--- src/rtl/atan_ratio_div_if.sv ---
// Operand/result handshake bundle for the atan ratio divider.
// The master drives the operands and out_ready; the slave (divider) returns the ratio.
interface atan_ratio_div_if #(
    parameter int DW = 16,
    parameter int QW = 8
);
    logic          in_valid;
    logic          in_ready;
    logic [DW-1:0] num_i;
    logic [DW-1:0] den_i;
    logic          out_valid;
    logic          out_ready;
    logic [QW-1:0] ratio_o;
    logic          sat_o;
    logic          dz_o;

    modport master (
        output in_valid, num_i, den_i, out_ready,
        input  in_ready, out_valid, ratio_o, sat_o, dz_o
    );

    modport slave (
        input  in_valid, num_i, den_i, out_ready,
        output in_ready, out_valid, ratio_o, sat_o, dz_o
    );
endinterface

--- src/rtl/atan_ratio_div.sv ---
// Restoring divider producing floor(num*2^QW/den) as the fractional input of the atan polynomial.
// One quotient bit per cycle; zero and num>=den denominators saturate to all ones.
module atan_ratio_div #(
    parameter int DW = 16,
    parameter int QW = 8
) (
    input  logic            clk,
    input  logic            rst,
    atan_ratio_div_if.slave bus
);
    localparam int CW = (QW > 1) ? $clog2(QW) : 1;

    localparam logic [1:0] IDLE = 2'd0;
    localparam logic [1:0] CALC = 2'd1;
    localparam logic [1:0] DONE = 2'd2;

    logic [1:0]    state_q, state_d;
    logic [DW:0]   rem_q,   rem_d;
    logic [DW-1:0] den_q,   den_d;
    logic [QW-1:0] quo_q,   quo_d;
    logic [CW-1:0] cnt_q,   cnt_d;
    logic          sat_q,   sat_d;
    logic          dz_q,    dz_d;

    logic [DW:0]   rem_shl;
    logic [DW:0]   den_ext;
    logic          step_bit;

    // The remainder stays below den, so the shifted value always fits in DW+1 bits.
    always_comb begin
        // NOTE: every variable gets a default first so no path can infer a latch.
        state_d  = state_q;
        rem_d    = rem_q;
        den_d    = den_q;
        quo_d    = quo_q;
        cnt_d    = cnt_q;
        sat_d    = sat_q;
        dz_d     = dz_q;
        rem_shl  = {rem_q[DW-1:0], 1'b0};
        den_ext  = {1'b0, den_q};
        step_bit = (rem_shl >= den_ext);

        case (state_q)
            IDLE: begin
                if (bus.in_valid) begin
                    state_d = CALC;
                    den_d   = bus.den_i;
                    if (bus.den_i == '0) begin
                        quo_d = '1;
                        dz_d  = 1'b1;
                        sat_d = 1'b0;
                        rem_d = '0;
                        cnt_d = '0;
                    end else if (bus.num_i >= bus.den_i) begin
                        quo_d = '1;
                        sat_d = 1'b1;
                        dz_d  = 1'b0;
                        rem_d = '0;
                        cnt_d = '0;
                    end else begin
                        quo_d = '0;
                        sat_d = 1'b0;
                        dz_d  = 1'b0;
                        rem_d = {1'b0, bus.num_i};
                        cnt_d = CW'(QW - 1);
                    end
                end
            end
            CALC: begin
                // Saturated results pass through CALC once untouched, giving a one-edge latency.
                if (sat_q || dz_q) begin
                    state_d = DONE;
                end else begin
                    rem_d = step_bit ? (rem_shl - den_ext) : rem_shl;
                    quo_d = (quo_q << 1) | QW'(step_bit);
                    if (cnt_q == '0) begin
                        state_d = DONE;
                    end else begin
                        cnt_d = cnt_q - CW'(1);
                    end
                end
            end
            DONE: begin
                if (bus.out_ready) begin
                    state_d = IDLE;
                end
            end
            default: begin
                state_d = IDLE;
            end
        endcase
    end

    always_ff @(posedge clk) begin
        // NOTE: sequential state uses non-blocking assignments so all flops update together.
        if (rst) begin
            state_q <= IDLE;
            rem_q   <= '0;
            den_q   <= '0;
            quo_q   <= '0;
            cnt_q   <= '0;
            sat_q   <= 1'b0;
            dz_q    <= 1'b0;
        end else begin
            state_q <= state_d;
            rem_q   <= rem_d;
            den_q   <= den_d;
            quo_q   <= quo_d;
            cnt_q   <= cnt_d;
            sat_q   <= sat_d;
            dz_q    <= dz_d;
        end
    end

    assign bus.in_ready  = (state_q == IDLE);
    assign bus.out_valid = (state_q == DONE);
    assign bus.ratio_o   = quo_q;
    assign bus.sat_o     = sat_q;
    assign bus.dz_o      = dz_q;
endmodule
--- src/flat_wrapper.sv ---
// flat-port wrapper written by rule: the top's interface ports become plain ports
module atan_ratio_div_flat 
#(
    parameter int DW = 16,
    parameter int QW = 8
)
  (clk, rst, bus_in_valid, bus_num_i, bus_den_i, bus_out_ready, bus_in_ready, bus_out_valid, bus_ratio_o, bus_sat_o, bus_dz_o);
  atan_ratio_div_if #(.DW(DW), .QW(QW)) bus_i ();
  input  logic clk;
  input  logic rst;
  input wire logic [$bits(bus_i.in_valid)-1:0] bus_in_valid;
  input wire logic [$bits(bus_i.num_i)-1:0] bus_num_i;
  input wire logic [$bits(bus_i.den_i)-1:0] bus_den_i;
  input wire logic [$bits(bus_i.out_ready)-1:0] bus_out_ready;
  output wire logic [$bits(bus_i.in_ready)-1:0] bus_in_ready;
  output wire logic [$bits(bus_i.out_valid)-1:0] bus_out_valid;
  output wire logic [$bits(bus_i.ratio_o)-1:0] bus_ratio_o;
  output wire logic [$bits(bus_i.sat_o)-1:0] bus_sat_o;
  output wire logic [$bits(bus_i.dz_o)-1:0] bus_dz_o;
  assign bus_i.in_valid = bus_in_valid;
  assign bus_i.num_i = bus_num_i;
  assign bus_i.den_i = bus_den_i;
  assign bus_i.out_ready = bus_out_ready;
  assign bus_in_ready = bus_i.in_ready;
  assign bus_out_valid = bus_i.out_valid;
  assign bus_ratio_o = bus_i.ratio_o;
  assign bus_sat_o = bus_i.sat_o;
  assign bus_dz_o = bus_i.dz_o;
  atan_ratio_div #(.DW(DW), .QW(QW)) u_core (.clk(clk), .rst(rst), .bus(bus_i));
endmodule
--- config.mk ---
export PLATFORM = ihp-sg13g2
export DESIGN_NAME = atan_ratio_div_flat
export DESIGN_NICKNAME = d
export VERILOG_FILES = /design/src/rtl/atan_ratio_div_if.sv /design/src/rtl/atan_ratio_div.sv /design/src/flat_wrapper.sv
export SDC_FILE = /design/constraint.sdc
export NUM_CORES = 1
export LEC_CHECK = 0
export BUFFER_PORTS_ARGS = -buffer_cell sg13g2_buf_2
export CAP_MARGIN = 20
export CORE_UTILIZATION = 50
export DETAILED_ROUTE_END_ITERATION = 6
export GPL_ROUTABILITY_DRIVEN = 0
export PLACE_DENSITY = 0.72
export SLEW_MARGIN = 20
export SYNTH_ARGS = -nofsm -noshare
export SYNTH_HDL_FRONTEND = slang
export SYNTH_SLANG_ARGS = --single-unit
--- constraint.sdc ---
create_clock -name clk -period 2.4 [get_ports clk]
set_input_delay 0.24 -clock clk [delete_from_list [all_inputs] [get_ports clk]]
set_output_delay 0.24 -clock clk [all_outputs]
set_load 0.05 [all_outputs]
--- ihp-sg13g2_excerpts/config.mk ---
# From ihp-sg13g2/config.mk (excerpt)
# A value set with ?= is a default, which the design's own settings replace.
export DONT_USE_CELLS += \
sg13g2_lgcp_1 \
sg13g2_sighold \
sg13g2_slgcp_1 \
sg13g2_dfrbp_2
export MIN_ROUTING_LAYER    ?= Metal2
export MAX_ROUTING_LAYER    ?= Metal5
--- ihp-sg13g2_excerpts/tech.lef ---
# From ihp-sg13g2/lef/sg13g2_tech.lef (excerpt)
LAYER Metal1
  TYPE ROUTING ;
  DIRECTION HORIZONTAL ;
  PITCH 0.42 ;
  WIDTH 0.16 ;
END Metal1
LAYER Metal2
  TYPE ROUTING ;
  DIRECTION VERTICAL ;
  PITCH 0.48 ;
  WIDTH 0.20 ;
END Metal2
LAYER Metal3
  TYPE ROUTING ;
  DIRECTION HORIZONTAL ;
  PITCH 0.42 ;
  WIDTH 0.20 ;
END Metal3
LAYER Metal4
  TYPE ROUTING ;
  DIRECTION VERTICAL ;
  PITCH 0.48 ;
  WIDTH 0.20 ;
END Metal4
LAYER Metal5
  TYPE ROUTING ;
  DIRECTION HORIZONTAL ;
  PITCH 0.42 ;
  WIDTH 0.20 ;
END Metal5
# From ihp-sg13g2/lef/sg13g2_stdcell.lef (excerpt)
SITE CoreSite
  CLASS CORE ;
  SIZE 0.48 BY 3.78 ;
END CoreSite
--- ihp-sg13g2_excerpts/setRC.tcl ---
# From ihp-sg13g2/setRC.tcl (excerpt)
# Resistance in kohm and capacitance in pF, per um of wire. Final timing uses extracted values instead.
set_layer_rc -layer Metal2 -resistance 2.53519E-03 -capacitance 1.69121E-04
set_layer_rc -layer Metal3 -resistance 1.54329E-03 -capacitance 1.82832E-04
set_layer_rc -layer Metal4 -resistance 6.31424E-04 -capacitance 1.66454E-04
set_layer_rc -layer Metal5 -resistance 6.84051E-04 -capacitance 8.57431E-05
set_wire_rc -signal -resistance 2.07259E-03 -capacitance 1.73072E-04
set_wire_rc -clock -resistance 2.48603E-03 -capacitance 1.44812E-04
--- ihp-sg13g2_excerpts/cells.lib ---
/* Parts of the Liberty data used for synthesis and timing (excerpt, values as in the source). It
   holds, for a selection of cell families, the type with the most instances after synthesis of the
   first run. It also covers part of the worst setup path after synthesis of the first run. Some of
   that path's arcs have their delay table, in full. Where several tables fit an arc's edges, the
   slowest sets its delay; tables that set no delay on this path are left out. The other tables are
   samples, cut to their first index points. Everything else is left out. */
/* ihp-sg13g2/lib/sg13g2_stdcell_typ_1p20V_25C.lib */
library (sg13g2_stdcell_typ_1p20V_25C) {
  delay_model : table_lookup;
  capacitive_load_unit (1,pf);
  leakage_power_unit : "1pW";
  time_unit : "1ns";
  voltage_unit : "1V";
  nom_temperature : 25;
  nom_voltage : 1.2;
  operating_conditions (sg13g2_stdcell_typ_1p20V_25C) {
    process : 1;
    temperature : 25;
    voltage : 1.2;
  }
  power_lut_template (POWER_7x7ds1) {
    variable_1 : input_transition_time;
    variable_2 : total_output_net_capacitance;
  }
  lu_table_template (TIMING_DELAY_7x7ds1) {
    variable_1 : input_net_transition;
    variable_2 : total_output_net_capacitance;
  }
  power_lut_template (passive_POWER_7x1ds1) {
    variable_1 : input_transition_time;
  }
  cell (sg13g2_a21oi_1) {
    area : 9.072;
    cell_leakage_power : 114.477;
    pin (Y) {
      direction : "output";
      function : "!((A1*A2)+B1)";
      internal_power () {
        related_pin : "B1";
        rise_power (POWER_7x7ds1) {
          index_1 ("0.0186, 0.0966, 0.174");
          index_2 ("0.001, 0.0234, 0.039");
          values ( \
            "0.00220478, 0.00264468, 0.0026041", \
            "0.00214634, 0.00240001, 0.00244723", \
            "0.00229774, 0.00232475, 0.00238325" \
          );
        }
      }
    }
    pin (A1) {
      direction : "input";
      capacitance : 0.00301392;
    }
    pin (A2) {
      direction : "input";
      capacitance : 0.00304949;
    }
    pin (B1) {
      direction : "input";
      capacitance : 0.00287829;
    }
  }
  cell (sg13g2_a22oi_1) {
    area : 10.8486;
    pin (Y) {
      direction : "output";
      function : "!((A1*A2)+(B1*B2))";
      timing () {
        related_pin : "A1";
        timing_sense : negative_unate;
        timing_type : combinational;
        when : "(A2 * B1)";
        cell_fall (TIMING_DELAY_7x7ds1) {
          index_1 ("0.0186, 0.0966, 0.174, 0.3294, 0.6408, 1.263, 2.5074");
          index_2 ("0.001, 0.0234, 0.039, 0.0648, 0.108, 0.18, 0.3");
          values ( \
            "0.0444888, 0.13967, 0.203851, 0.309468, 0.486088, 0.779738, 1.26916", \
            "0.0760862, 0.181709, 0.246306, 0.351995, 0.528418, 0.822452, 1.31172", \
            "0.0964667, 0.219119, 0.286968, 0.394017, 0.570446, 0.864198, 1.35382", \
            "0.125164, 0.278817, 0.357611, 0.473245, 0.653671, 0.947439, 1.43627", \
            "0.165257, 0.368365, 0.467166, 0.605635, 0.80794, 1.11461, 1.60538", \
            "0.218782, 0.495993, 0.626001, 0.805434, 1.05386, 1.40935, 1.93562", \
            "0.289321, 0.667657, 0.847273, 1.08691, 1.41549, 1.86299, 2.49097" \
          );
        }
      }
    }
    pin (A1) {
      direction : "input";
      capacitance : 0.00310361;
    }
    pin (A2) {
      direction : "input";
      capacitance : 0.00309569;
    }
    pin (B1) {
      direction : "input";
      capacitance : 0.00303787;
    }
    pin (B2) {
      direction : "input";
      capacitance : 0.00301539;
    }
  }
  cell (sg13g2_dfrbpq_1) {
    area : 48.9888;
    cell_leakage_power : 510.516;
    pin (Q) {
      direction : "output";
      function : "IQ";
    }
    pin (CLK) {
      direction : "input";
      capacitance : 0.00276968;
      internal_power () {
        rise_power (passive_POWER_7x1ds1) {
          index_1 ("0.0186, 0.0966");
          values ( \
            "0.0110468, 0.0106605" \
          );
        }
      }
    }
    pin (D) {
      direction : "input";
      capacitance : 0.00141962;
    }
    pin (RESET_B) {
      direction : "input";
      capacitance : 0.00508666;
    }
    ff (IQ,IQN) {
      clear : "RESET_B'";
      clocked_on : "CLK";
      next_state : "D";
    }
  }
  cell (sg13g2_nand2_1) {
    area : 7.2576;
    cell_leakage_power : 81.2456;
    pin (Y) {
      direction : "output";
      function : "!(A*B)";
    }
    pin (A) {
      direction : "input";
      capacitance : 0.00288593;
    }
    pin (B) {
      direction : "input";
      capacitance : 0.00297812;
    }
  }
  cell (sg13g2_o21ai_1) {
    area : 9.072;
    pin (Y) {
      direction : "output";
      function : "!((A1+A2)*B1)";
      timing () {
        related_pin : "B1";
        timing_sense : negative_unate;
        timing_type : combinational;
        when : "(!A1 * A2)";
        cell_rise (TIMING_DELAY_7x7ds1) {
          index_1 ("0.0186, 0.0966, 0.174, 0.3294, 0.6408, 1.263, 2.5074");
          index_2 ("0.001, 0.0234, 0.039, 0.0648, 0.108, 0.18, 0.3");
          values ( \
            "0.0262113, 0.103863, 0.156151, 0.242507, 0.386914, 0.627693, 1.0289", \
            "0.049992, 0.147256, 0.200681, 0.287231, 0.43188, 0.672791, 1.0747", \
            "0.0625123, 0.18345, 0.241251, 0.329751, 0.474512, 0.715363, 1.11694", \
            "0.0802571, 0.241576, 0.311932, 0.411152, 0.56194, 0.803997, 1.20556", \
            "0.103777, 0.328262, 0.421662, 0.547293, 0.722422, 0.979961, 1.38616", \
            "0.13537, 0.446501, 0.576663, 0.744918, 0.972709, 1.28196, 1.72688", \
            "0.176977, 0.604649, 0.788552, 1.02673, 1.33513, 1.7471, 2.29607" \
          );
        }
      }
    }
    pin (A1) {
      direction : "input";
      capacitance : 0.00337155;
    }
    pin (A2) {
      direction : "input";
      capacitance : 0.0033406;
    }
    pin (B1) {
      direction : "input";
      capacitance : 0.00320963;
    }
  }
}
**Cells and area after synthesis of the first run, for the excerpt's cell types**

Instances and area:

| cell | number | area (um^2) |
|---|---|---|
| a21oi_1 | 58 | 526.2 |
| dfrbpq_1 | 47 | 2302.5 |
| nand2_1 | 47 | 341.1 |
| o21ai_1 | 36 | 326.6 |
| a22oi_1 | 13 | 141.0 |
| types not in the excerpt (31) | 302 | 3004.6 |
| all cells | 503 | 6642.0 |

**Worst setup path after synthesis of the first run, arc by arc**

Ideal clock, no wire load.

- Path kind: flip-flop to flip-flop
- Launch clock arrival: 0.0000 ns

Arc by arc:

| cell | arc | edge in and out | input transition (ns) | output load (pF) | arc delay (ns) | arrival at the output (ns) |
|---|---|---|---|---|---|---|
| dfrbpq_1 | CLK->Q | rise->fall | 0.0000 | 0.0162 | 0.1826 | 0.1826 |
| nor2b_1 | B_N->Y | fall->fall | 0.0582 | 0.0119 | 0.1025 | 0.2851 |
| or4_1 | A->X | fall->fall | 0.0541 | 0.0060 | 0.2176 | 0.5027 |
| o21ai_1 | B1->Y | fall->rise | 0.0516 | 0.0027 | 0.0426 | 0.5454 |
| buf_2 | A->X | rise->rise | 0.0649 | 0.0183 | 0.1050 | 0.6504 |
| a22oi_1 | A1->Y | rise->fall | 0.0500 | 0.0058 | 0.0783 | 0.7286 |
| nor3_2 | B->Y | fall->rise | 0.0776 | 0.0143 | 0.1438 | 0.8724 |
| a221oi_1 | A2->Y | rise->fall | 0.1311 | 0.0030 | 0.1087 | 0.9811 |
| nor4_1 | B->Y | fall->rise | 0.0773 | 0.0051 | 0.1788 | 1.1599 |
| mux2_1 | S->X | rise->fall | 0.1508 | 0.0050 | 0.1987 | 1.3586 |
| mux2_1 | S->X | fall->fall | 0.0411 | 0.0029 | 0.1227 | 1.4813 |
| a221oi_1 | B1->Y | fall->rise | 0.0356 | 0.0014 | 0.1050 | 1.5862 |

- Arrival time: 1.5862 ns
- Required time: 2.2618 ns
- Setup slack: 0.6755 ns

==> summary.md, run 1 <==
| Metric | Value |
|---|---|
| Status | `complete, no violations` |
| H-Tree Depth | `3` |
| Area delta synth->final | `10.3%` |
| Share of cells above drive strength 1 | `10.8%` |
| XOR/XNOR Fraction of Synth Area | `5.24%` |
| Top FF cell, synth | `dfrbpq_1` |
| Fin area | `7330 µm²` |
| Period utilisation layout | `83.3%` |
| GR Overflow Total | `0` |
| CTS resizes | `0` |
| CP cell instances | `xor2_1 > nor4_2 > nand3_1 > o21ai_1 > nand2b_1 > a21oi_2 > buf_1 > nor3_1 > xnor2_1 > a22oi_1 > a21oi_1` |
| Final Setup Violations | `0` |
| Hold-fix buffers, CTS | `0` |
| Post-synthesis compound-gate area fraction | `20.1%` |
| Fill cell count | `788` |
| WL final | `14600 µm` |
| Inserted Clock Buffers | `9` |
| Postcts setup bufs | `0` |
| Worst slew margin | `86.2%` |
| Number of top-level pins | `48` |
| Clock latency at the later pin of the worst-skew pair | `240 ps` |
| Simple-gate share of the synthesized area | `31.2%` |
| Area after DPL | `7190 µm²` |
| Vias | `3734` |
| Max-cap violations | `0` |
| Initial Util | `51.1%` |
| Initial antenna violation count | `0` |
| Yosys warnings | `1` |
| WP data required | `2520 ps` |
| DRC violations left | `0` |
| Fmax | `500 MHz` |
| DIE AREA | `22600 µm²` |
| Final std cells w/o fill | `593` |
| Row count | `30` |
| Crit-path max cell delay | `310 ps` |
| Post-detailed-route count of antenna-violating nets | `0` |
| Pwr dens | `313 nW/µm²` |
| Commonest cells post-synth | `a21oi_1 (58), dfrbpq_1 (47), nand2_1 (47)` |
| Die Wd | `150 µm` |
| Netlist cell types | `36` |
| Die Ht | `150 µm` |
| TritonCTS clock tree | `built` |
| RSZ-0062 raised after global routing | `false` |
| Pins Over Slew Limit | `0` |
| Leak pwr | `374 nW` |
| Synth area leader | `dfrbpq_1` |
| Minimum clock period | `2000 ps` |
| Taps Inserted | `0` |
| Top-count cell post-synth | `a21oi_1` |
| Diodes inserted | `0` |
| I/O Buffers | `47` |
| CP Capture Type | `flop` |
| Register area share after synthesis | `34.7%` |
| Max clock buf depth | `2` |
| Routed wire length per instance | `24.7 µm` |
| Worst hold path class | `in -> reg` |
| Post-synthesis cell count | `503` |
| GRT Util Overall | `8.93%` |
| Post-Syn Area per Cell | `13.2 µm²` |
| Ranking of synthesized cells by area | `dfrbpq_1 (35%), a21oi_1 (7.9%), nand2_1 (5.1%)` |
| Post-synthesis cell area | `6640 µm²` |
| Crit path max fanout | `8` |
| First-pass DRT Iterations | `5` |
| Vias in the first global route | `3673` |
| Final hold violation count | `0` |
| Final Skew | `13.2 ps` |
| Worst R2R Path Depth | `11` |
| Dpl cells | `583` |
| Clock sinks | `47` |
| Root Driver | `buf_4` |
| Largest family of logic cells by synthesized area | `simple AND/OR/NAND/NOR gates` |
| Number of synthesized register bits | `47` |
| Seq. cell area | `2300 µm²` |
| Worst EP arrival | `2120 ps` |
| Critical path class | `reg -> reg` |
| Worst hold path depth | `3` |
| Core area | `13000 µm²` |
| Top cell type's share of synthesized area | `34.7%` |
| Via-per-instance ratio | `6.30` |
| 1st-iter DRT viols | `281` |
| Tightest Pin Transition | `346 ps` |
| First-pass GRT wire length | `22900 µm` |
| Max-fanout violation count | `0` |
| Mux share of post-synthesis cell area | `0.546%` |
| Maximum VDD drop | `2.68 mV` |
| TNS Setup | `0 ps` |
| Kind of start point of the critical path | `flop` |
| Largest net degree at the start of global routing | `9` |
| Slowest CP cell | `nor4_2` |
| Clock slew at reported path FFs | `60 ps` |
| Final HPWL DP | `11700 µm` |
| Final net count | `630` |
| Multi-input logic area | `3790 µm²` |
state kept, by name (all words and copies together) (netlist names):
name                cells
u_core.bus.sat_o        1
u_core.bus.dz_o         1
u_core.rem_q           16
u_core.den_q           16
u_core.cnt_q            3
u_core.state_q          2
u_core.bus.ratio_o      8
power by group:
group	internal (mW)	switching, mW	total (mW)
clock network	0.140	0.185	0.325
registers	1.17	0.0645	1.23
logic	0.295	0.444	0.740
cell families after synthesis:
logic type	Yosys count
mux	2
other cells	1
xor+xnor	24
buf+inv	64
flops	47
compound gates	131
simple gates	234
metal layers:
metal   GRT usage [%]  wire length [µm]
Metal2           21.4              7130
Metal3           14.4              6550
Metal4          0.737               914
Metal5              0                24
cell usage in the layout (no fill, tap or decap), types with 2 or more instances in the layout:
cell type | synthesis | layout
buf_1 | 22 | 27
nor2_1 | 42 | 42
nand3_1 | 8 | 8
a21oi_1 | 58 | 58
nor2_2 | 2 | 2
xor2_1 | 9 | 9
nor2b_1 | 31 | 31
nor3_1 | 29 | 29
or4_1 | 2 | 2
xnor2_1 | 15 | 15
or2_1 | 6 | 6
nand2b_1 | 28 | 28
and2_1 | 10 | 10
nand4_1 | 7 | 7
inv_1 | 24 | 25
nor3_2 | 2 | 2
tiehi | 1 | 47
a221oi_1 | 20 | 20
nand2_1 | 47 | 47
o21ai_1 | 36 | 36
buf_4 | 5 | 9
a21o_1 | 3 | 3
mux2_1 | 2 | 2
and3_1 | 3 | 3
a22oi_1 | 13 | 13
or3_1 | 3 | 3
buf_2 | 9 | 47
nor4_1 | 9 | 9
dfrbpq_1 | 47 | 47
worst max-delay path: cells and delay by family (launching register included):
kind | cells | cell delay, ps
buffers and inverters | 1 | 160
xor gates and xnor gates | 2 | 260
DFF | 1 | 240
AOI/OAI and AO/OA | 4 | 490
and+or+nand+nor | 4 | 720
cell type report:
cell class	instances	area share, %
clock buffer	9	1.78
clock inverter	1	0.0743
inverter	24	1.78
multi-input combinational	391	51.8
sequential	47	31.4
tie	47	4.66
timing repair buffer	74	8.49
stage by stage:
stage	setup slack, ps	hold slack (ps)	util (%)	power [mW]
after detailed placement	167	302	55.3	1.97
after global placement	164	296	55.3	1.96
final	402	193	56.3	2.30
after CTS	418	181	56.3	2.29
after floorplan	676	283	-	1.82
after global routing	249	176	56.3	2.42
worst paths after layout:
kind / slack [ps] / to / startpoint
max: 400 / u_core.rem_q[11] / u_core.rem_q[6]
min: 190 / u_core.den_q[15] / bus_den_i[15]
max reg2reg: 400 / u_core.rem_q[11] / u_core.rem_q[6]
min reg2reg: 320 / u_core.bus.ratio_o[7] / u_core.bus.ratio_o[7]
(Power assumes the default switching activity.)
==> run 2: changes to the inputs <==
PLACE_DENSITY = 0.74   (was 0.72)
clock period = 1.78 ns   (was 2.4 ns; I/O delays follow)
==> run 2 against run 1 <==
Net effect: the flow now finishes with violations (negative setup slack); combinational power increased by 59%; setup slack got worse by 440 ps; non-clock buffer count increased by 65; critical path type unchanged; critical endpoint is now u_core.rem_q[10]; hold slack got worse by 100 ps.
==> summary.md, run 2 (synthesis gave the netlist of run 1 again) <==
| Metric | Value |
|---|---|
| Worst hold path depth | `2` |
| Max clock buf depth | `2` |
| First-pass GRT wire length | `24900 µm` |
| Initial Util | `51.1%` |
| Hold_sp | `rst` |
| Minimum clock period | `1810 ps` |
| CP Capture Type | `flop` |
| Initial antenna violation count | `0` |
| Critical path class | `reg -> reg` |
| Fill cell count | `735` |
| Worst EP arrival | `1920 ps` |
| WP data required | `1880 ps` |
| Kind of start point of the critical path | `flop` |
| Clock latency at the later pin of the worst-skew pair | `240 ps` |
| Reg2Reg Setup Slack | `-30 ps` |
| Area after DPL | `7630 µm²` |
| Largest net degree at the start of global routing | `9` |
| Commonest non-fill, non-tap cells in the layout | `buf_1 (78), buf_2 (58), a21oi_1 (57), nand2_1 (47), tiehi (47)` |
| Final hold violation count | `0` |
| Status | `complete, but fails checks` |
| Clock sinks | `47` |
| Maximum VDD drop | `11.5 mV` |
| Worst R2R Path Depth | `10` |
| DIE AREA | `22600 µm²` |
| Fmax | `551 MHz` |
| Die Ht | `150 µm` |
| Area delta synth->final | `19.7%` |
| WL final | `15600 µm` |
| Routed wire length per instance | `23.7 µm` |
| DRC violations left | `0` |
| 1st-iter DRT viols | `333` |
| Clock slew at reported path FFs | `50 ps` |
| Period utilisation layout | `102%` |
| Worst reg2reg path endpoint | `u_core.rem_q[10]` |
| Leak pwr | `348 nW` |
| Pwr dens | `412 nW/µm²` |
| Max-fanout violation count | `0` |
| GR Overflow Total | `0` |
| Reg-to-Reg Start | `u_core.rem_q[0]` |
| Final Skew | `11.8 ps` |
| TritonCTS clock tree | `built` |
| Worst slew margin | `84.6%` |
| Hold-fix buffers, CTS | `0` |
| I/O Buffers | `47` |
| H-Tree Depth | `3` |
| Post-detailed-route count of antenna-violating nets | `0` |
| Tightest Pin Transition | `385 ps` |
| Crit path max fanout | `4` |
| Die Wd | `150 µm` |
| Via-per-instance ratio | `6.21` |
| Min setup slack post-route | `-34.1 ps` |
| Final net count | `695` |
| Vias | `4089` |
| Final Setup Violations | `5` |
| Max-cap violations | `0` |
| RSZ-0062 raised after global routing | `true` |
| Hold Path Sink | `u_core.rem_q[8]` |
| Inserted Clock Buffers | `9` |
| First-pass DRT Iterations | `4` |
| Power Total | `3.28 mW` |
| Vias in the first global route | `3992` |
| GRT Util Overall | `9.66%` |
| Final HPWL DP | `12600 µm` |
| Failing checks | `negative setup slack` |
| Taps Inserted | `0` |
| Row count | `30` |
| Pins Over Slew Limit | `0` |
| Share of cells above drive strength 1 | `14.7%` |
| TNS Setup | `-113 ps` |
| Worst hold path class | `in -> reg` |
| Fin area | `7950 µm²` |
| Root Driver | `buf_4` |
| Number of top-level pins | `48` |
| Core area | `13000 µm²` |
| Diodes inserted | `0` |
| Commonest non-fill, non-tap cell in the layout | `buf_1` |
[run 2: stage by stage]
| step | setup slack (ps) | instances | utilization, % | hold slack (ps) |
|---|---|---|---|---|
| after global placement | -27.1 | 639 | 58.7 | 302 |
| after detailed placement | -108 | 639 | 58.7 | 303 |
| final | -34.1 | 658 | 61.1 | 91.4 |
| after floorplan | 55.5 | 549 | - | 283 |
| after global routing | -168 | 658 | 61.1 | 76.8 |
| after CTS | -2.36 | 652 | 60.2 | 77.6 |
[run 2: critical path, stage by stage (launching register included)]
cell and delay (ps):
dfrbpq_1 210, nor2b_1 100, or4_1 210, o21ai_1 90, a22oi_1 140, nor3_2 160
a221oi_1 140, nor4_2 170, mux2_1 200, mux2_1 140, a221oi_1 120
[run 2: area by class of cell]
class / count / area (µm²) / area share, %
multi-input cells: 391 / 3870 / 48.7
flip-flops and latches: 47 / 2320 / 29.2
repair buffers: 139 / 1150 / 14.5
tie cells: 47 / 341 / 4.29
clock buffers: 9 / 131 / 1.64
inverters: 24 / 131 / 1.64
clock inverters: 1 / 5.44 / 0.0685
[run 2: what timing repair did]
item | CTS | global route
hold endpoints to repair | 0 | 0
setup buffers | 3 | 6
resized for setup | 7 | 17
pin swaps | 6 | 30
setup endpoints to repair | 12 | 17
[run 2: how the worst max path moves through the flow]
stage / to / startpoint
2_1_floorplan: u_core.rem_q[10] / u_core.rem_q[1]
3_3_place_gp: u_core.rem_q[10] / u_core.den_q[4]
3_5_place_dp: u_core.rem_q[10] / u_core.den_q[4]
4_1_cts: u_core.rem_q[10] / u_core.den_q[0]
5_1_grt: u_core.rem_q[14] / u_core.den_q[1]
6_report: u_core.rem_q[10] / u_core.rem_q[0]
[run 2: routing by layer]
layer   GRT usage [%]  wire length [µm]  vias up
Metal4          0.430               944        6
Metal3           14.6              6720      182
Metal2           24.8              7890     1861
Metal1              -                 -     2040
Metal5              0                52        -
[run 2: power breakdown]
group	total (mW)	switching (mW)	internal, mW
Sequential	1.65	0.0691	1.58
Combinational	1.18	0.682	0.498
Clock	0.450	0.261	0.188
Total	3.28	1.01	2.26
==> run 3: changes to the inputs <==
PLACE_DENSITY = 0.72   (was 0.74)
clock period = 1.7 ns   (was 1.78 ns; I/O delays follow)
==> run 3 against run 2 <==
Net effect: the run still ends with negative setup slack unresolved; register-to-register slack lost 110 ps; clock skew grew 2.1 ps; non-clock buffer count grew 38; die area is the same; clock power grew 16%; core utilization grew 3.1 points; power grew 9.3%; setup slack lost 110 ps; first-iteration DRC count shrank 28%; critical path type unchanged; largest power group unchanged; highest routed layer unchanged.
==> summary.md, run 3 (synthesis gave the netlist of run 1 again) <==
| Metric | Value |
|---|---|
| Status | `complete, but fails checks` |
| Failing checks | `negative setup slack` |
| I/O Buffers | `47` |
| Minimum clock period | `1840 ps` |
| RSZ-0062 raised after global routing | `true` |
| Max clock buf depth | `2` |
| CP Capture Type | `flop` |
| Area after DPL | `7850 µm²` |
| Routed wl Metal4 | `864 µm` |
| Initial Util | `51.1%` |
| Worst hold path class | `in -> reg` |
| Crit path max fanout | `3` |
| DRC violations left | `0` |
| Inserted Clock Buffers | `9` |
| Routed wire length per instance | `22.9 µm` |
| GRT Util Overall | `9.85%` |
| Seq. cell area | `2320 µm²` |
| Kind of start point of the critical path | `flop` |
| TNS Setup | `-1160 ps` |
| Vias in the first global route | `4101` |
| Via-per-instance ratio | `5.96` |
| Final HPWL DP | `12500 µm` |
| Taps Inserted | `0` |
| Die Ht | `150 µm` |
| Critical path class | `reg -> reg` |
| Clock slew at reported path FFs | `50 ps` |
| Largest net degree at the start of global routing | `9` |
| Diodes inserted | `0` |
| Root Driver | `buf_4` |
| Maximum VDD drop | `4.94 mV` |
| Share of cells above drive strength 1 | `15.7%` |
| First-pass DRT Iterations | `4` |
| Fin area | `8350 µm²` |
| WL final | `16100 µm` |
| Max-cap violations | `0` |
| Commonest non-fill, non-tap cell in the layout | `buf_1` |
| Metal3 WL | `6980 µm` |
| GR Overflow Total | `0` |
| Leak pwr | `325 nW` |
| Final net count | `733` |
| Pwr dens | `429 nW/µm²` |
| Die Wd | `150 µm` |
| Min setup slack post-route | `-141 ps` |
| Period utilisation layout | `108%` |
| H-Tree Depth | `3` |
| Clock latency at the later pin of the worst-skew pair | `240 ps` |
| 1st-iter DRT viols | `240` |
| Final Setup Violations | `17` |
| Post-detailed-route count of antenna-violating nets | `0` |
| Area delta synth->final | `25.6%` |
| Clock sinks | `47` |
| Row count | `30` |
| WP data required | `1790 ps` |
| Pins Over Slew Limit | `0` |
| Wl on Metal2 | `8210 µm` |
| First-pass GRT wire length | `25400 µm` |
| Worst EP arrival | `1930 ps` |
| Number of top-level pins | `48` |
| Fmax | `543 MHz` |
| Multi-input logic area | `3890 µm²` |
| DIE AREA | `22600 µm²` |
| Tightest Pin Transition | `337 ps` |
| Commonest non-fill, non-tap cells in the layout | `buf_1 (114), buf_2 (63), a21oi_1 (54), nand2_1 (47), tiehi (47)` |
| Initial antenna violation count | `0` |
| Final Skew | `14.0 ps` |
| Final hold violation count | `0` |
| Worst slew margin | `86.6%` |
| Min Hold Slack | `128 ps` |
| Hold-fix buffers, CTS | `0` |
| Vias | `4186` |
| Fill cell count | `735` |
| TritonCTS clock tree | `built` |
| Core area | `13000 µm²` |
| Max-fanout violation count | `0` |
## run 3: cell types whose count changed in the layout (fill, tap and decap cells not counted)
cell and change:
buf_1 +36, buf_2 +5, a21oi_1 -3, a21oi_2 +3, buf_8 +3, nor2b_1 -3
nor2b_2 +3, nor3_1 +1, nor3_2 -1
## run 3: timing repair
item | in CTS | in global routing
setup buffers | 10 | 8
pin swaps | 19 | 27
hold endpoints to repair | 0 | 0
endpoints found under the setup margin | 17 | 17
gates resized for setup | 18 | 16
## run 3: layout make-up
cell class              count  share of cell area (%)
clock buffers              15                    2.09
clock inverters             1                  0.0652
inverters                  24                    1.57
multi-input cells         391                    46.6
flip-flops and latches     47                    27.8
tie cells                  47                    4.09
repair buffers            177                    17.8
## run 3: metal layers
layer | vias up | share of wire [%] | GRT usage (%)
Metal1 | 2120 | - | -
Metal2 | 1897 | 51 | 24.8
Metal3 | 167 | 43 | 15.4
Metal4 | 2 | 5.4 | 0.286
Metal5 | - | 0.062 | 0
## run 3: per-stage QoR
step / util (%) / setup WS, ps / std cells / power [mW]
detailed placement: 60.4 / -213 / 668 / 2.91
CTS: 63.1 / -138 / 694 / 3.50
global placement: 60.4 / -175 / 668 / 2.88
floorplan: - / 0.498 / 549 / 2.57
finish: 64.2 / -141 / 702 / 3.58
global route: 64.2 / -263 / 702 / 3.77
## run 3: final timing paths
check | slack, ps | endpoint | start | depth (start not counted)
max | -140 | u_core.rem_q[10] | u_core.rem_q[0] | 11
min | 130 | u_core.den_q[15] | bus_den_i[15] | 3
max reg2reg | -140 | u_core.rem_q[10] | u_core.rem_q[0] | 11
min reg2reg | 320 | u_core.cnt_q[2] | u_core.cnt_q[2] | 2
## run 3: report_power, final
part	total, mW	switching [mW]	internal [mW]
Sequential	1.72	0.0661	1.65
Combinational	1.34	0.745	0.594
Clock	0.523	0.286	0.237
## run 3: critical path, stage by stage (launching register included)
cell      delay, ps
dfrbpq_2        190
nor2b_1          80
or4_1           220
o21ai_1          50
buf_2           120
a22oi_1          80
nor3_2          170
a221oi_1        140
nor4_2          180
mux2_1          210
mux2_1          130
a221oi_1        120
